--- config.mk ---
export PLATFORM = asap7
export DESIGN_NAME = count_enable_ctrl
export DESIGN_NICKNAME = d
export VERILOG_FILES = /design/src/rtl/cnt_ctrl_pkg.sv /design/src/rtl/btn_debounce.sv /design/src/rtl/count_enable_ctrl.sv
export SDC_FILE = /design/constraint.sdc
export NUM_CORES = 1
export LEC_CHECK = 0
export ABC_AREA = 1
export BUFFER_PORTS_ARGS = -buffer_cell BUFx2_ASAP7_75t_R
export CAP_MARGIN = 30
export CELL_PAD_IN_SITES_DETAIL_PLACEMENT = 1
export CELL_PAD_IN_SITES_GLOBAL_PLACEMENT = 1
export CORE_AREA = 1 1 6.4 6.6
export CORNER = TC
export DETAILED_ROUTE_END_ITERATION = 10
export DIE_AREA = 0 0 7.4 7.6
export PLACE_DENSITY = 0.7
export SETUP_SLACK_MARGIN = 50.0
export SLEW_MARGIN = 20
export SYNTH_ARGS = -nofsm -noshare
export SYNTH_HDL_FRONTEND = slang
export SYNTH_HIERARCHICAL = 1
export SYNTH_MINIMUM_KEEP_SIZE = 0
export SYNTH_SLANG_ARGS = --single-unit
--- constraint.sdc ---
# times in ps, capacitances in fF
create_clock -name clk -period 145 [get_ports clk]
set_input_delay 21.75 -clock clk [delete_from_list [all_inputs] [get_ports clk]]
set_output_delay 21.75 -clock clk [all_outputs]
set_load 1 [all_outputs]
--- src/rtl/cnt_ctrl_pkg.sv ---
// Shared state encodings and default timing constants for the enable-counter control path.
// Also used by the counter testbench so both sides agree on DB_CYCLES/DIV.
package cnt_ctrl_pkg;

    typedef enum logic {
        ST_STOPPED = 1'b0,
        ST_RUNNING = 1'b1
    } ctrl_state_t;

    localparam int DEF_DB_CYCLES = 4;
    localparam int DEF_DIV       = 5;

    // Counter width for a modulo-n count; never narrower than one bit.
    function automatic int cnt_w(input int n);
        return (n <= 2) ? 1 : $clog2(n);
    endfunction

endpackage

--- src/rtl/btn_debounce.sv ---
// Button qualifier: 2-flop synchronizer, stability counter, one-cycle press pulse.
// Latency: raw rise sampled at edge 0 gives press_pulse after edge DB_CYCLES+2; no backpressure.
module btn_debounce
    import cnt_ctrl_pkg::*;
#(
    parameter int DB_CYCLES = DEF_DB_CYCLES
) (
    input  logic clk,
    input  logic rst_n,
    input  logic btn_raw,
    output logic press_pulse
);

    localparam int            CW      = cnt_w(DB_CYCLES);
    localparam logic [CW-1:0] DB_LAST = CW'(DB_CYCLES - 1);

    logic          sync1_q, sync1_d;
    logic          sync2_q, sync2_d;
    logic [CW-1:0] db_cnt_q, db_cnt_d;
    logic          db_level_q, db_level_d;
    logic          db_level_dly_q, db_level_dly_d;
    logic          press_q, press_d;

    always_comb begin
        sync1_d        = btn_raw;
        sync2_d        = sync1_q;
        db_level_d     = db_level_q;
        db_cnt_d       = '0;
        db_level_dly_d = db_level_q;
        press_d        = db_level_q & ~db_level_dly_q;

        // Any sample matching the accepted level restarts qualification.
        if (sync2_q != db_level_q) begin
            if (db_cnt_q == DB_LAST) begin
                db_level_d = sync2_q;
                db_cnt_d   = '0;
            end else begin
                db_cnt_d   = db_cnt_q + 1'b1;
            end
        end
    end

    always_ff @(posedge clk or negedge rst_n) begin
        if (!rst_n) begin
            sync1_q        <= 1'b0;
            sync2_q        <= 1'b0;
            db_cnt_q       <= '0;
            db_level_q     <= 1'b0;
            db_level_dly_q <= 1'b0;
            press_q        <= 1'b0;
        end else begin
            sync1_q        <= sync1_d;
            sync2_q        <= sync2_d;
            db_cnt_q       <= db_cnt_d;
            db_level_q     <= db_level_d;
            db_level_dly_q <= db_level_dly_d;
            press_q        <= press_d;
        end
    end

    assign press_pulse = press_q;

endmodule

--- src/rtl/count_enable_ctrl.sv ---
// RUN/STOP control for the enable counter: debounced buttons, 2-state FSM, DIV-cycle tick prescaler.
// Latency: press pulse acts on the following edge; enable/running registered; no backpressure.
module count_enable_ctrl
    import cnt_ctrl_pkg::*;
#(
    parameter int DB_CYCLES = DEF_DB_CYCLES,
    parameter int DIV       = DEF_DIV
) (
    input  logic clk,
    input  logic reset,
    input  logic btn_run,
    input  logic btn_step,
    output logic enable,
    output logic running,
    output logic run_pulse
);

    localparam int            DW       = cnt_w(DIV);
    localparam logic [DW-1:0] DIV_LAST = DW'(DIV - 1);

    logic          run_press;
    logic          step_press;

    ctrl_state_t   state_q, state_d;
    logic [DW-1:0] div_cnt_q, div_cnt_d;
    logic          enable_q, enable_d;

    btn_debounce #(
        .DB_CYCLES (DB_CYCLES)
    ) u_db_run (
        .clk         (clk),
        .rst_n       (reset),
        .btn_raw     (btn_run),
        .press_pulse (run_press)
    );

    btn_debounce #(
        .DB_CYCLES (DB_CYCLES)
    ) u_db_step (
        .clk         (clk),
        .rst_n       (reset),
        .btn_raw     (btn_step),
        .press_pulse (step_press)
    );

    // Run press has priority over both a step tick and a prescaler wrap.
    always_comb begin
        state_d   = state_q;
        div_cnt_d = div_cnt_q;
        enable_d  = 1'b0;

        case (state_q)
            ST_STOPPED: begin
                if (run_press) begin
                    state_d   = ST_RUNNING;
                    div_cnt_d = '0;
                end else if (step_press) begin
                    enable_d  = 1'b1;
                end
            end
            ST_RUNNING: begin
                if (run_press) begin
                    state_d   = ST_STOPPED;
                    div_cnt_d = '0;
                end else if (div_cnt_q == DIV_LAST) begin
                    div_cnt_d = '0;
                    enable_d  = 1'b1;
                end else begin
                    div_cnt_d = div_cnt_q + 1'b1;
                end
            end
        endcase
    end

    always_ff @(posedge clk or negedge reset) begin
        if (!reset) begin
            state_q   <= ST_STOPPED;
            div_cnt_q <= '0;
            enable_q  <= 1'b0;
        end else begin
            state_q   <= state_d;
            div_cnt_q <= div_cnt_d;
            enable_q  <= enable_d;
        end
    end

    assign enable    = enable_q;
    assign running   = (state_q == ST_RUNNING);
    assign run_pulse = run_press;

endmodule
-- After elaboration in Yosys (flattened, before gate mapping)
Index checks and enable logic that the tools add are counted.
- eq/ne operators: 6
- bitwise operators: 5
- multiplexer cells: 16
- reduce and logical (&&, ||, !) cells: 2
- $add $sub $neg: 3
- operators with widths (kind ; number):
    $mux W3 ; 3
    $mux W2 ; 4
    $mux W1 ; 6
    $pmux W3 S2 ; 1
    $add A2 B1 Y2 const B ; 2
    $eq A2 B2 Y1 const B ; 2
    $pmux W1 S2 ; 2
    $reduce_and A2 Y1 ; 2
    $add A3 B1 Y3 const B ; 1
    $eq A3 B3 Y1 const B ; 1
    $not A1 Y1 ; 3
    $and A1 B1 Y1 ; 2
    $ne A1 B1 Y1 ; 2
    $ne A2 B1 Y1 const B ; 1
- flip-flop bits (word level): 19
- input bits: 4
- word-level logic and storage cells: 47
- output and inout port bits: 3

-- Depth between registers and ports, before layout
Gate-level depths: netlist of run 1.
- word-level depth: 4
- depth in mapped cells: 4
- depth with buffers taken out: 4

-- By module
The synthesis of run 1 kept the hierarchy.
- by module, submodules not included (module ; seq. area each (um^2) ; cells an instance ; area an instance (um^2) ; instances):
    btn_debounce ; 2.654 ; 22 ; 4.053 ; 2
    count_enable_ctrl ; 1.895 ; 27 ; 3.951 ; 1

-- Least setup slack after synthesis of run 1
Ideal clock, no wire load.
- kind: flip-flop to flip-flop
- start: register div_cnt_q[0]
- end: register div_cnt_q[2]
- path buffers: 0
- clock period less this slack: 153.7 ps
- setup slack: -8.7 ps
- library setup time: 25.0 ps
- arrival time: 128.7 ps
- cell stages (with the launch flop): 4
- cells stage by stage: DFFASRHQNx1 NOR2x1 XOR2x2 OAI21x1
- longest elaborated chain between the ends: 4
- elaborated cells between the ends (all ways): 5
- RTL lines (element ; RTL line ; text):
    start: declaration ; count_enable_ctrl.sv:25 ; logic [DW-1:0] div_cnt_q, div_cnt_d;
    start signal: assignment ; count_enable_ctrl.sv:82 ; div_cnt_q <= div_cnt_d;
    $add A3 B1 Y3 or $eq A3 B3 Y1 (tied branches) ; count_enable_ctrl.sv:69, count_enable_ctrl.sv:65 ;
    $mux W3 * ; count_enable_ctrl.sv:65 ; end else if (div_cnt_q == DIV_LAST) begin
    $mux W3 * ; count_enable_ctrl.sv:62 ; if (run_press) begin
    $pmux W3 S2 * ; count_enable_ctrl.sv:52 ; case (state_q)
Every way passes the cells marked *; elsewhere a longest branch is shown, timed or not.
A chain may end at the register's enable or synchronous reset.

-- Worst setup path in the final report of run 1
- start: register u_db_run.press_q (netlist: u_db_run/press_pulse)
- end: output port run_pulse
- RTL lines (element ; RTL line ; text):
    start: declaration ; btn_debounce.sv:22 ; logic press_q, press_d;
    start signal: assignment ; btn_debounce.sv:57 ; press_q <= press_d;
    end: declaration ; count_enable_ctrl.sv:15 ; output logic run_pulse
No word-level cell between the ends.

==> results of run 1 <==
metal layers:
layer	global-route usage (%)	routed length [µm]	vias to the layer above
M1	-	-	259
M2	8.13	61	395
M3	9.52	91	14
M4	1.48	8	6
M5	2.02	4	0
M6	0	0	0
M7	0	0	-
state kept, by name (all words and copies together) (netlist names):
| register | flops |
|---|---|
| div_cnt_q | 3 |
| u_db_run/db_cnt_q | 2 |
| u_db_step/db_cnt_q | 2 |
| enable | 1 |
| running | 1 |
| u_db_run/db_level_dly_d | 1 |
| u_db_run/db_level_dly_q | 1 |
| u_db_run/press_pulse | 1 |
| u_db_run/sync1_q | 1 |
| u_db_run/sync2_q | 1 |
| u_db_step/db_level_dly_d | 1 |
| u_db_step/db_level_dly_q | 1 |
| u_db_step/press_pulse | 1 |
| u_db_step/sync1_q | 1 |
| u_db_step/sync2_q | 1 |
critical path: cells and delay by family (launching register included):
kind / cells / cell delay [ps]
flip-flops: 1 / 66
buffers and inverters: 3 / 46
power by group:
part / leakage, nW / switching (mW) / total [mW] / internal [mW]
Combinational: 6.05 / 0.144 / 0.309 / 0.166
Sequential: 3.16 / 0.0593 / 0.274 / 0.215
Clock: 0.273 / 0.0471 / 0.0753 / 0.0282
Total: 9.49 / 0.250 / 0.659 / 0.409
kinds of logic after synthesis:
kind of cell           synth area share [%]
AND/OR/NAND/NOR                        16.4
other                                  1.09
AO/OA/AOI/OAI                          6.77
XOR/XNOR                               9.79
flip-flops                             59.7
buffers and inverters                  6.17
cells in the final DEF (no fill, tap or decap):
cell type    synthesis  routed
OR2x2                1       1
NAND2x1              5       5
INVx3                3       3
BUFx2                0      13
NOR2x2               4       5
OR3x1                4       4
XNOR2x2              2       2
DFFASRHQNx1         19      19
INVx1               12      10
BUFx6f               0       3
OAI21x1              7       7
BUFx3                0       8
INVx2                0       2
NOR2x1               4       3
XOR2x2               1       1
TIEHIx1              3      19
AND2x2               2       2
XNOR2x1              4       4
stage by stage:
stage          worst slack (ps)  TNS, ps  std cells  hold slack (ps)
2_1_floorplan             -8.64    -21.7         87            0.587
6_report                  -34.2     -194        151             4.97
3_3_place_gp              -14.5    -47.6        135             27.2
4_1_cts                   -35.5     -195        151             3.43
5_1_grt                   -39.6     -258        151             1.64
3_5_place_dp              -16.4    -57.6        135             27.2
worst paths after layout:
kind	start	endpoint	slack, ps	depth (start not counted)
min	btn_run	u_db_run/sync1_q$_DFF_PN0_	5	3
min reg2reg	u_db_run/sync1_q$_DFF_PN0_	u_db_run/sync2_q$_DFF_PN0_	44	1
min in group asynchronous	reset	u_db_step/press_pulse$_DFF_PN0_	10	3
max reg2reg	running$_DFF_PN0_	div_cnt_q[0]$_DFFE_PN0P_	-29	5
max	u_db_run/press_pulse$_DFF_PN0_	run_pulse	-34	3
max in group asynchronous	reset	enable$_DFF_PN0_	108	3
what timing repair did:
action / CTS / global route
resized for setup: 6 / 1
pin swaps: 3 / 1
setup buffers: 6 / 0
endpoints found under the hold margin: 21 / 0
hold buffers: 6 / 0
setup endpoints to repair: 18 / 18
area by class of cell:
type                    instances  area share [%]
inverters                      15            4.80
clock buffers                   4            1.81
flip-flops and latches         19            44.7
repair buffers                 20            11.1
tie cells                      19            5.16
multi-input cells              34            25.1
well taps                      40            7.25
==> run metrics, run 1 <==
status=finished with violations; failing checks=negative setup slack; mean post-synth cell area=0.170 µm²; CP max stage delay=66 ps; TritonCTS clock tree=done; Tightest Pin Transition=slightly below 90 ps; vias in the first global route=between 700 and 800; gate count of the mapped netlist=a little over 70; Max-cap violations=0; fin worst setup slack=-34.2 ps; vias post-DR=674; Root Buffer=BUFx2; CTS buffer count=3; Die Wd=7.40 µm; top cells by area in the synthesized netlist=DFFASRHQNx1, OAI21x1, XNOR2x1; fin crit share=124%; die area=about 56 µm²; Post-synth top cells=DFFASRHQNx1, INVx1, OAI21x1, NAND2x1; Worst setup EP type=output port; asr flop ratio synth=100%; antenna diode count=0; global-route wire length before repair=a little under 300 µm; slowest CP cell=DFFASRHQNx1; Row Count=20; Area after DPL=between 10 and 15 µm²; #FFs+latches synth=19; area grow syn2layout=33.5%; Worst slew margin=72.7%; Skew-Pair Late Insertion Delay=46 ps; Placer Congestion=0.458; Die Ht=approximately 7.6 µm; Seq/Total Area, Yosys=59.7%; crit path DAT=157 ps; Avg WL per Cell=1.09 µm; initial drt markers=24; DR DRC count=0; clock slew seen by the registers of the worst setup and hold paths=33 ps; Cell variety after synth=14; maximum vdd drop=about 20 mV; top-area cell type share of the netlist area=between 50% and 60%; Leakage=9.49 nW; gr usage total=approximately 4.4%; Filler Cell Count=between 200 and 250; Crit Path Category=register to output port; core area=28.9 µm²; top-level I/O count=7; Design Power=approximately 0.66 mW; largest net degree at the start of global routing=20; Setup Viol. Count Final=12; Initial DRT Pass Iterations=2; min cycle time layout=179 ps; Fmax=5580 MHz; endpoints failing hold=0; Sequential Area=between 7 and 8 µm²; Core Util, Final=a little under three fifths; initial core utilization=around two fifths; fin area=roughly 16 µm²; P per Cell Area=slightly above 40000 mW/mm²; final net count=roughly 120; Setup crit start kind=register; leading area contributor after synthesis=DFFASRHQNx1; CP Cell Sequence=INVx2, BUFx3, BUFx6f; Final Slew Violations=0; ANT nets after route=0; GR Overflow Total=0; Post-Syn Area=approximately 12 µm²; clock tree buffer depth=2; Max FO, Critical Path=2; Synth Flop Type=DFFASRHQNx1; vias per inst=between 4 and 5; layout cell share with drive strength beyond 1=36.0%; Num Clock Sinks=19; Post-Route WL=roughly 170 µm; area taken by multi-input logic gates=about 4.0 µm²; clock skew=roughly 3.8 ps; RSZ-0062 raised after global routing=yes; IO Port Bufs=6; detailed-placement wirelength estimate=~120 µm; CP required=between 100 and 150 ps; min-delay worst type=input pin to register; Ys Warns=34; most frequent cell after synthesis=DFFASRHQNx1; H-tree depth=1
Power figures use the tool's default switching activity.
==> run 2: changes to the inputs <==
--- a/config.mk
+++ b/config.mk
@@ -10,15 +10,13 @@
 export CAP_MARGIN = 30
 export CELL_PAD_IN_SITES_DETAIL_PLACEMENT = 1
 export CELL_PAD_IN_SITES_GLOBAL_PLACEMENT = 1
-export CORE_AREA = 1 1 6.4 6.6
+export CORE_AREA = 1 1 6.3 6.5
 export CORNER = TC
 export DETAILED_ROUTE_END_ITERATION = 10
-export DIE_AREA = 0 0 7.4 7.6
-export PLACE_DENSITY = 0.7
+export DIE_AREA = 0 0 7.3 7.5
+export PLACE_DENSITY = 0.69
 export SETUP_SLACK_MARGIN = 50.0
 export SLEW_MARGIN = 20
 export SYNTH_ARGS = -nofsm -noshare
 export SYNTH_HDL_FRONTEND = slang
-export SYNTH_HIERARCHICAL = 1
-export SYNTH_MINIMUM_KEEP_SIZE = 0
 export SYNTH_SLANG_ARGS = --single-unit
==> run 2 against run 1 <==
The run still ends with negative setup slack unresolved; largest cell class unchanged; critical path type unchanged; power increased by 4.9%; global-route usage hardly changed; clock skew rose by 0.73 ps; wire length up 4.2%; flip-flop and latch count is the same; cell count is 0.66% higher; synthesized cell count decreased by 11%; highest routed layer unchanged; core utilization grew 1.4 points; clock power is 30% higher.
==> run metrics, run 2 <==
complex-gate fraction of the synthesized area=8.17% (+1.4 points); Cell variety after synth=19 (+5); Filler Cell Count=201 (-3.8%); Tightest Pin Transition=82.5 ps (-4.84 ps); layout cell share with drive strength beyond 1=39.3% (+3.2 points); worst reg-to-reg setup slack=-29 ps (about the same); Root Buffer=BUFx2; fraction of M4 tracks used by global routing=1.66% (+0.18 points); vias post-DR=666 (-1.2%); largest registers=div_cnt_q: 3 flops, u_db_run.db_cnt_q: 2 flops, u_db_step.db_cnt_q: 2 flops; vias in the first global route=730 (-1.7%); Cell Count Post-Placement=135 (unchanged); Sequential Area=7.20 µm² (unchanged); Top reg by flops=div_cnt_q; Synth Flop Type=DFFASRHQNx1; H-tree depth=1 (unchanged); Skew-Pair Late Insertion Delay=46 ps (about the same); RSZ-0062 raised after global routing=yes; clock slew seen by the registers of the worst setup and hold paths=34 ps (about the same); fraction of the mapped netlist area in simple logic gates=14.7% (-1.8 points); Post-Syn Area=11.4 µm² (-5.3%); maximum vdd drop=16.6 mV (-16%); M2 Use GR=8.39% (+0.27 points); Ys Warns=1 (-97%); Max FO, Critical Path=2 (unchanged); Num Clock Sinks=19 (unchanged); P per Cell Area=42800 mW/mm² (+4.5%); internal power=0.447 mW (+9.4%); CP endpoint=run_pulse; Hold Startpoint=btn_run; XOR/XNOR Fraction of Synth Area=8.56% (-1.2 points); Die Ht=7.50 µm (-1.3%); initial drt markers=19 (-21%); Seq pwr share=38.7% (-2.9 points); largest net degree at the start of global routing=20 (unchanged); Worst slew margin=74.2% (+1.5 points); non-filler cells, final=152 (+0.66%); Fmax=5680 MHz (+1.7%); Post-Route WL=172 µm (+4.2%); CTS buffer count=3 (unchanged); largest family of logic cells by synthesized area=simple AND/OR/NAND/NOR gates; initial core utilization=40.4% (-1.4 points); Crit Reg-Reg Endpoint=running$_DFF_PN0_; max reg flops=3 (unchanged); detailed-placement wirelength estimate=126 µm (+9.1%); status=finished with violations; Setup Viol. Count Final=9 (-3); most frequent cells in the layout=DFFASRHQNx1, TIEHIx1, BUFx3; mean post-synth cell area=0.181 µm² (+6.7%); leading area contributor after synthesis=DFFASRHQNx1; vias per inst=4.38 (-1.8%); Design Power=0.691 mW (+4.9%); failing checks=negative setup slack; Final Slew Violations=0 (unchanged); NetSw=0.244 mW (-2.4%); ANT nets after route=0 (unchanged); core area=28.3 µm² (-2.0%); area taken by multi-input logic gates=3.65 µm² (-9.7%); Worst Setup SP=u_db_run.press_pulse$_DFF_PN0_; DR DRC count=0 (unchanged); min-delay worst type=input pin to register; Leakage=9.96 nW (+5.0%); top-area cell type share of the netlist area=63.1% (+3.4 points); area grow syn2layout=41.5%; gate count of the mapped netlist=63 (-11%); Row Count=20 (unchanged); #FFs+latches synth=19 (unchanged); min cycle time layout=176 ps (-3.06 ps); TritonCTS clock tree=done; Setup crit start kind=register; Crit Path Category=register to output port; global-route wire length before repair=302 µm (+2.4%); gr usage total=4.31% (-0.038 points); Worst Reg2Reg Path Length in Cells=3 (-2); Max-cap violations=0 (unchanged); Comb power frac=47.2% (+0.3 points); GRT Max-Usage Layer=M3; top cells by area in the synthesized netlist=DFFASRHQNx1, XNOR2x2, NOR2x1; crit path DAT=154 ps (-3 ps); top-level I/O count=7 (unchanged); Clock power frac=14.2% (+2.8 points); most frequent cell after synthesis=DFFASRHQNx1; Placer Congestion=0.465 (+1.6%); endpoints failing hold=0 (unchanged); routing usage on M3=9.66% (+0.14 points); Post-synth top cells=DFFASRHQNx1, INVx1, NOR2x1, OAI21x1, XNOR2x2; asr flop ratio synth=100% (unchanged); Avg WL per Cell=1.13 µm (+3.6%); Seq/Total Area, Yosys=63.1% (+3.4 points); clock tree buffer depth=2 (unchanged); Initial DRT Pass Iterations=2 (unchanged); Adder-Cell Fraction of Synth Area=0% (unchanged); IO Port Bufs=6 (unchanged); fin worst setup slack=-31.2 ps (+3.06 ps); die area=54.8 µm² (-2.6%); final net count=117 (+0.86%); antenna diode count=0 (unchanged); switching share of total power=35.3% (-2.6 points); GR Overflow Total=0 (unchanged); reg2reg start=u_db_run.press_pulse$_DFF_PN0_; Worst setup EP type=output port; CP required=123 ps (about the same); Die Wd=7.30 µm (-1.4%); clock skew=4.50 ps (+0.732 ps); fin crit share=121% (-2.1 points)
==> run 2: metal layers <==
metal	part of all wire [%]	up-vias	wire [µm]
M5	0.58	0	1
M4	4.1	3	7
M6	0	0	0
M2	38	380	65
M3	56	18	97
M1	-	265	-
M7	0	-	0
==> run 2: worst min-delay path by stage <==
stage,to,slack [ps],cells after the start
2_1_floorplan,div_cnt_q[0]$_DFFE_PN0P_,0.6,0
3_3_place_gp,u_db_run.sync1_q$_DFF_PN0_,27,1
3_5_place_dp,u_db_step.sync1_q$_DFF_PN0_,27,1
4_1_cts,u_db_run.sync1_q$_DFF_PN0_,3,3
5_1_grt,u_db_run.sync1_q$_DFF_PN0_,0.7,3
6_report,u_db_run.sync1_q$_DFF_PN0_,4,3
==> run 2: cell families after synthesis <==
group | after synthesis
AOI/OAI and AO/OA | 8
xor gates and xnor gates | 6
buffers and inverters | 12
DFF | 19
other | 1
and+or+nand+nor | 17
==> run 2: what timing repair did <==
| item | 4_1_cts | 5_1_grt |
|---|---|---|
| endpoints found under the setup margin | 18 | 18 |
| pin swaps | 5 | 1 |
| resized for setup | 5 | 0 |
| setup buffers | 6 | 1 |
| endpoints found under the hold margin | 21 | 0 |
| hold buffers | 6 | 0 |
==> run 2: power groups by stage <==
stage	logic [mW]	clock network (mW)	registers [mW]
final	0.326	0.0980	0.267
after CTS	0.321	0.100	0.267
after floorplan	0.184	0	0.278
after global routing	0.342	0.105	0.271
after global placement	0.258	0	0.280
after detailed placement	0.262	0	0.282
==> run 2: layout make-up <==
cell class	instances	area share, %
Tie cell	19	5.14
Tap cell	40	7.22
Sequential cell	19	44.6
Multi-Input combinational cell	31	22.6
Inverter	12	3.70
Timing Repair Buffer	27	14.2
Clock buffer	4	2.62
==> run 2: worst max-delay path, cell delays in order (launching register included) <==
cell,delay [ps]
DFFASRHQNx1,77
INVx4,14
BUFx6f,17
==> run 2: metrics by stage <==
| step | area, µm² | utilization, % | TNS, ps | hold WS, ps | setup WS, ps |
|---|---|---|---|---|---|
| 6_report | 16.2 | 57.1 | -184 | 4.33 | -31.2 |
| 5_1_grt | 16.2 | 57.1 | -237 | 0.702 | -37.0 |
| 4_1_cts | 16.1 | 56.8 | -192 | 3.00 | -32.1 |
| 3_5_place_dp | 14.5 | 51.3 | -77.1 | 27.2 | -18.3 |
| 3_3_place_gp | 14.5 | 51.3 | -67.3 | 27.3 | -16.3 |
| 2_1_floorplan | 12.2 | - | -51.8 | 0.587 | -16.8 |
==> run 3: changes to the inputs <==
--- a/config.mk
+++ b/config.mk
@@ -15,6 +15,7 @@
 export DETAILED_ROUTE_END_ITERATION = 10
 export DIE_AREA = 0 0 7.3 7.5
 export PLACE_DENSITY = 0.69
+export REMOVE_ABC_BUFFERS = 1
 export SETUP_SLACK_MARGIN = 50.0
 export SLEW_MARGIN = 20
 export SYNTH_ARGS = -nofsm -noshare
==> run 3 against run 2 <==
The flow still finishes with violations (negative setup slack); highest routed layer unchanged; cell count unchanged; critical endpoint is now running; register-to-register slack better by 4 ps; global-route usage about the same; count of clock-buffer cells in the layout unchanged; combinational power grew 3%; largest cell class unchanged; clock skew down 0.63 ps; design area rose by 1.1%; core utilization rose by 0.62 points; sequential power is essentially flat.
==> run metrics, run 3 (synthesis results as in run 2) <==
status=finished with violations; failing checks=negative setup slack; largest net degree at the start of global routing=20 (unchanged); fin worst setup slack=-28.7 ps (+2.49 ps); M4 Wirelength=10 µm (+43%); vias in the first global route=719 (-1.5%); Leakage=10.3 nW (+3.4%); RSZ-0062 raised after global routing=yes; TritonCTS clock tree=done; Post-Route WL=160 µm (-7.0%); maximum vdd drop=21.7 mV (+31%); layout cell share with drive strength beyond 1=40.2% (+0.89 points); max reg flops=3 (unchanged); endpoints failing hold=0 (unchanged); global-route wire length before repair=299 µm (-0.99%); setup TNS=-170 ps (+13.7 ps); critical path buffer and inverter count=2 (unchanged); H-tree depth=1 (unchanged); Design Power=0.699 mW (+1.2%); Setup Viol. Count Final=8 (-1); final net count=117 (unchanged); Crit Path Category=register to output port; CTS buffer count=3 (unchanged); Worst slew margin=75.0% (+0.77 points); initial core utilization=40.4% (unchanged); vias per inst=4.38 (unchanged); top-level I/O count=7 (unchanged); min-delay worst type=input pin to register; Top reg by flops=div_cnt_q; gr usage total=4.31% (about the same); core area=28.3 µm² (unchanged); Setup Slack @ Placement=-20.8 ps (-2.48 ps); Tightest Pin Transition=80.1 ps (-2.45 ps); Top delay family on crit path=flip-flops; CP Cell Sequence=INVx2, BUFx3; Num Clock Sinks=19 (unchanged); clock slew seen by the registers of the worst setup and hold paths=33 ps (about the same); GR Overflow Total=0 (unchanged); die area=54.8 µm² (unchanged); Max-cap violations=0 (unchanged); Die Wd=7.30 µm (unchanged); Final Slew Violations=0 (unchanged); fin crit share=120% (-1.7 points); largest registers=div_cnt_q: 3 flops, u_db_run.db_cnt_q: 2 flops, u_db_step.db_cnt_q: 2 flops; Cell Count Post-Placement=134 (-0.74%); DR DRC count=0 (unchanged); CP required=123 ps (about the same); Initial DRT Pass Iterations=2 (unchanged); initial drt markers=7 (-12); vias post-DR=666 (unchanged); clock skew=3.87 ps (-0.631 ps); Row Count=20 (unchanged); Max FO, Critical Path=3 (+1); CP max stage delay=71 ps (-6 ps); non-filler cells, final=152 (unchanged); min cycle time layout=174 ps (-2.49 ps); Die Ht=7.50 µm (unchanged); Skew-Pair Late Insertion Delay=45 ps (about the same); slowest CP cell=DFFASRHQNx1; Avg WL per Cell=1.05 µm (-7.0%); Setup crit start kind=register; Root Buffer=BUFx2; Worst setup EP type=output port; P per Cell Area=42800 mW/mm² (+0.13%); Fmax=5760 MHz (+1.4%); clock tree buffer depth=2 (unchanged); M3 Routed Length=87 µm (-10%); IO Port Bufs=6 (unchanged); detailed-placement wirelength estimate=113 µm (-11%); crit path DAT=152 ps (-2 ps); ANT nets after route=0 (unchanged); Placer Congestion=0.478 (+2.9%); area grow syn2layout=43.0%; most frequent cells in the layout=DFFASRHQNx1, TIEHIx1, BUFx3; antenna diode count=0 (unchanged); wl on M2=57 µm (-12%)
## run 3: changes by cell type in the layout (fill, tap and decap cells not counted)
cell	before	now
NOR2x2	1	2
BUFx6f	1	3
NOR2x1	7	6
BUFx3	17	15
## run 3: metrics by stage
stage	hold WS, ps	instance area [µm²]	utilization (%)
floorplan	0.587	12.2	-
global placement	27.2	14.4	51.0
detailed placement	27.2	14.4	51.0
CTS	2.70	16.1	57.0
global route	0.513	16.3	57.7
finish	5.10	16.3	57.7
## run 3: layout make-up
| class | count | area, µm² |
|---|---|---|
| clock buffer | 4 | 0.423 |
| fill | 195 | 12.0 |
| inverter | 12 | 0.598 |
| multi-input combinational | 31 | 3.70 |
| sequential | 19 | 7.20 |
| tap | 40 | 1.17 |
| tie | 19 | 0.831 |
| timing repair buffer | 27 | 2.41 |
## run 3: path summary, 6_finish.rpt
path | start | end | slack, ps | depth (start not counted)
setup / recovery | running$_DFF_PN0_ | running | -29 | 2
hold / removal | btn_step | u_db_step.sync1_q$_DFF_PN0_ | 5 | 3
setup reg to reg | u_db_run.press_pulse$_DFF_PN0_ | running$_DFF_PN0_ | -24 | 3
hold reg to reg | u_db_step.sync1_q$_DFF_PN0_ | u_db_step.sync2_q$_DFF_PN0_ | 46 | 1
max in group asynchronous | reset | u_db_run.sync1_q$_DFF_PN0_ | 111 | 3
min in group asynchronous | reset | u_db_step.db_cnt_q[0]$_DFF_PN0_ | 11 | 3
## run 3: worst reg2reg max path: cells and delay by family, from the launching register on
family	cells	stage delay (ps)
xor+xnor	1	31
flops	1	77
buf+inv	2	49
## run 3: timing repair
item | 4_1_cts | 5_1_grt
setup endpoints to repair | 18 | 18
endpoints found under the hold margin | 21 | 0
hold buffers | 6 | 0
pin swaps | 9 | 5
gates resized for setup | 7 | 2
setup buffers | 7 | 1
## run 3: report_power, final
group / switching [mW] / leakage (nW) / internal [mW] / total, mW
registers: 0.0496 / 3.16 / 0.216 / 0.266
clock network: 0.0472 / 0.512 / 0.0502 / 0.0974
logic: 0.148 / 6.62 / 0.188 / 0.336
total: 0.245 / 10.3 / 0.454 / 0.699
## run 3: layer usage
metal | global-route usage, % | vias up | share of wire, %
M1 | - | 265 | -
M2 | 8.01 | 371 | 36
M3 | 9.38 | 22 | 54
M4 | 1.74 | 8 | 6.3
M5 | 1.83 | 0 | 2.5
M6 | 0 | 0 | 0
M7 | 0 | - | 0
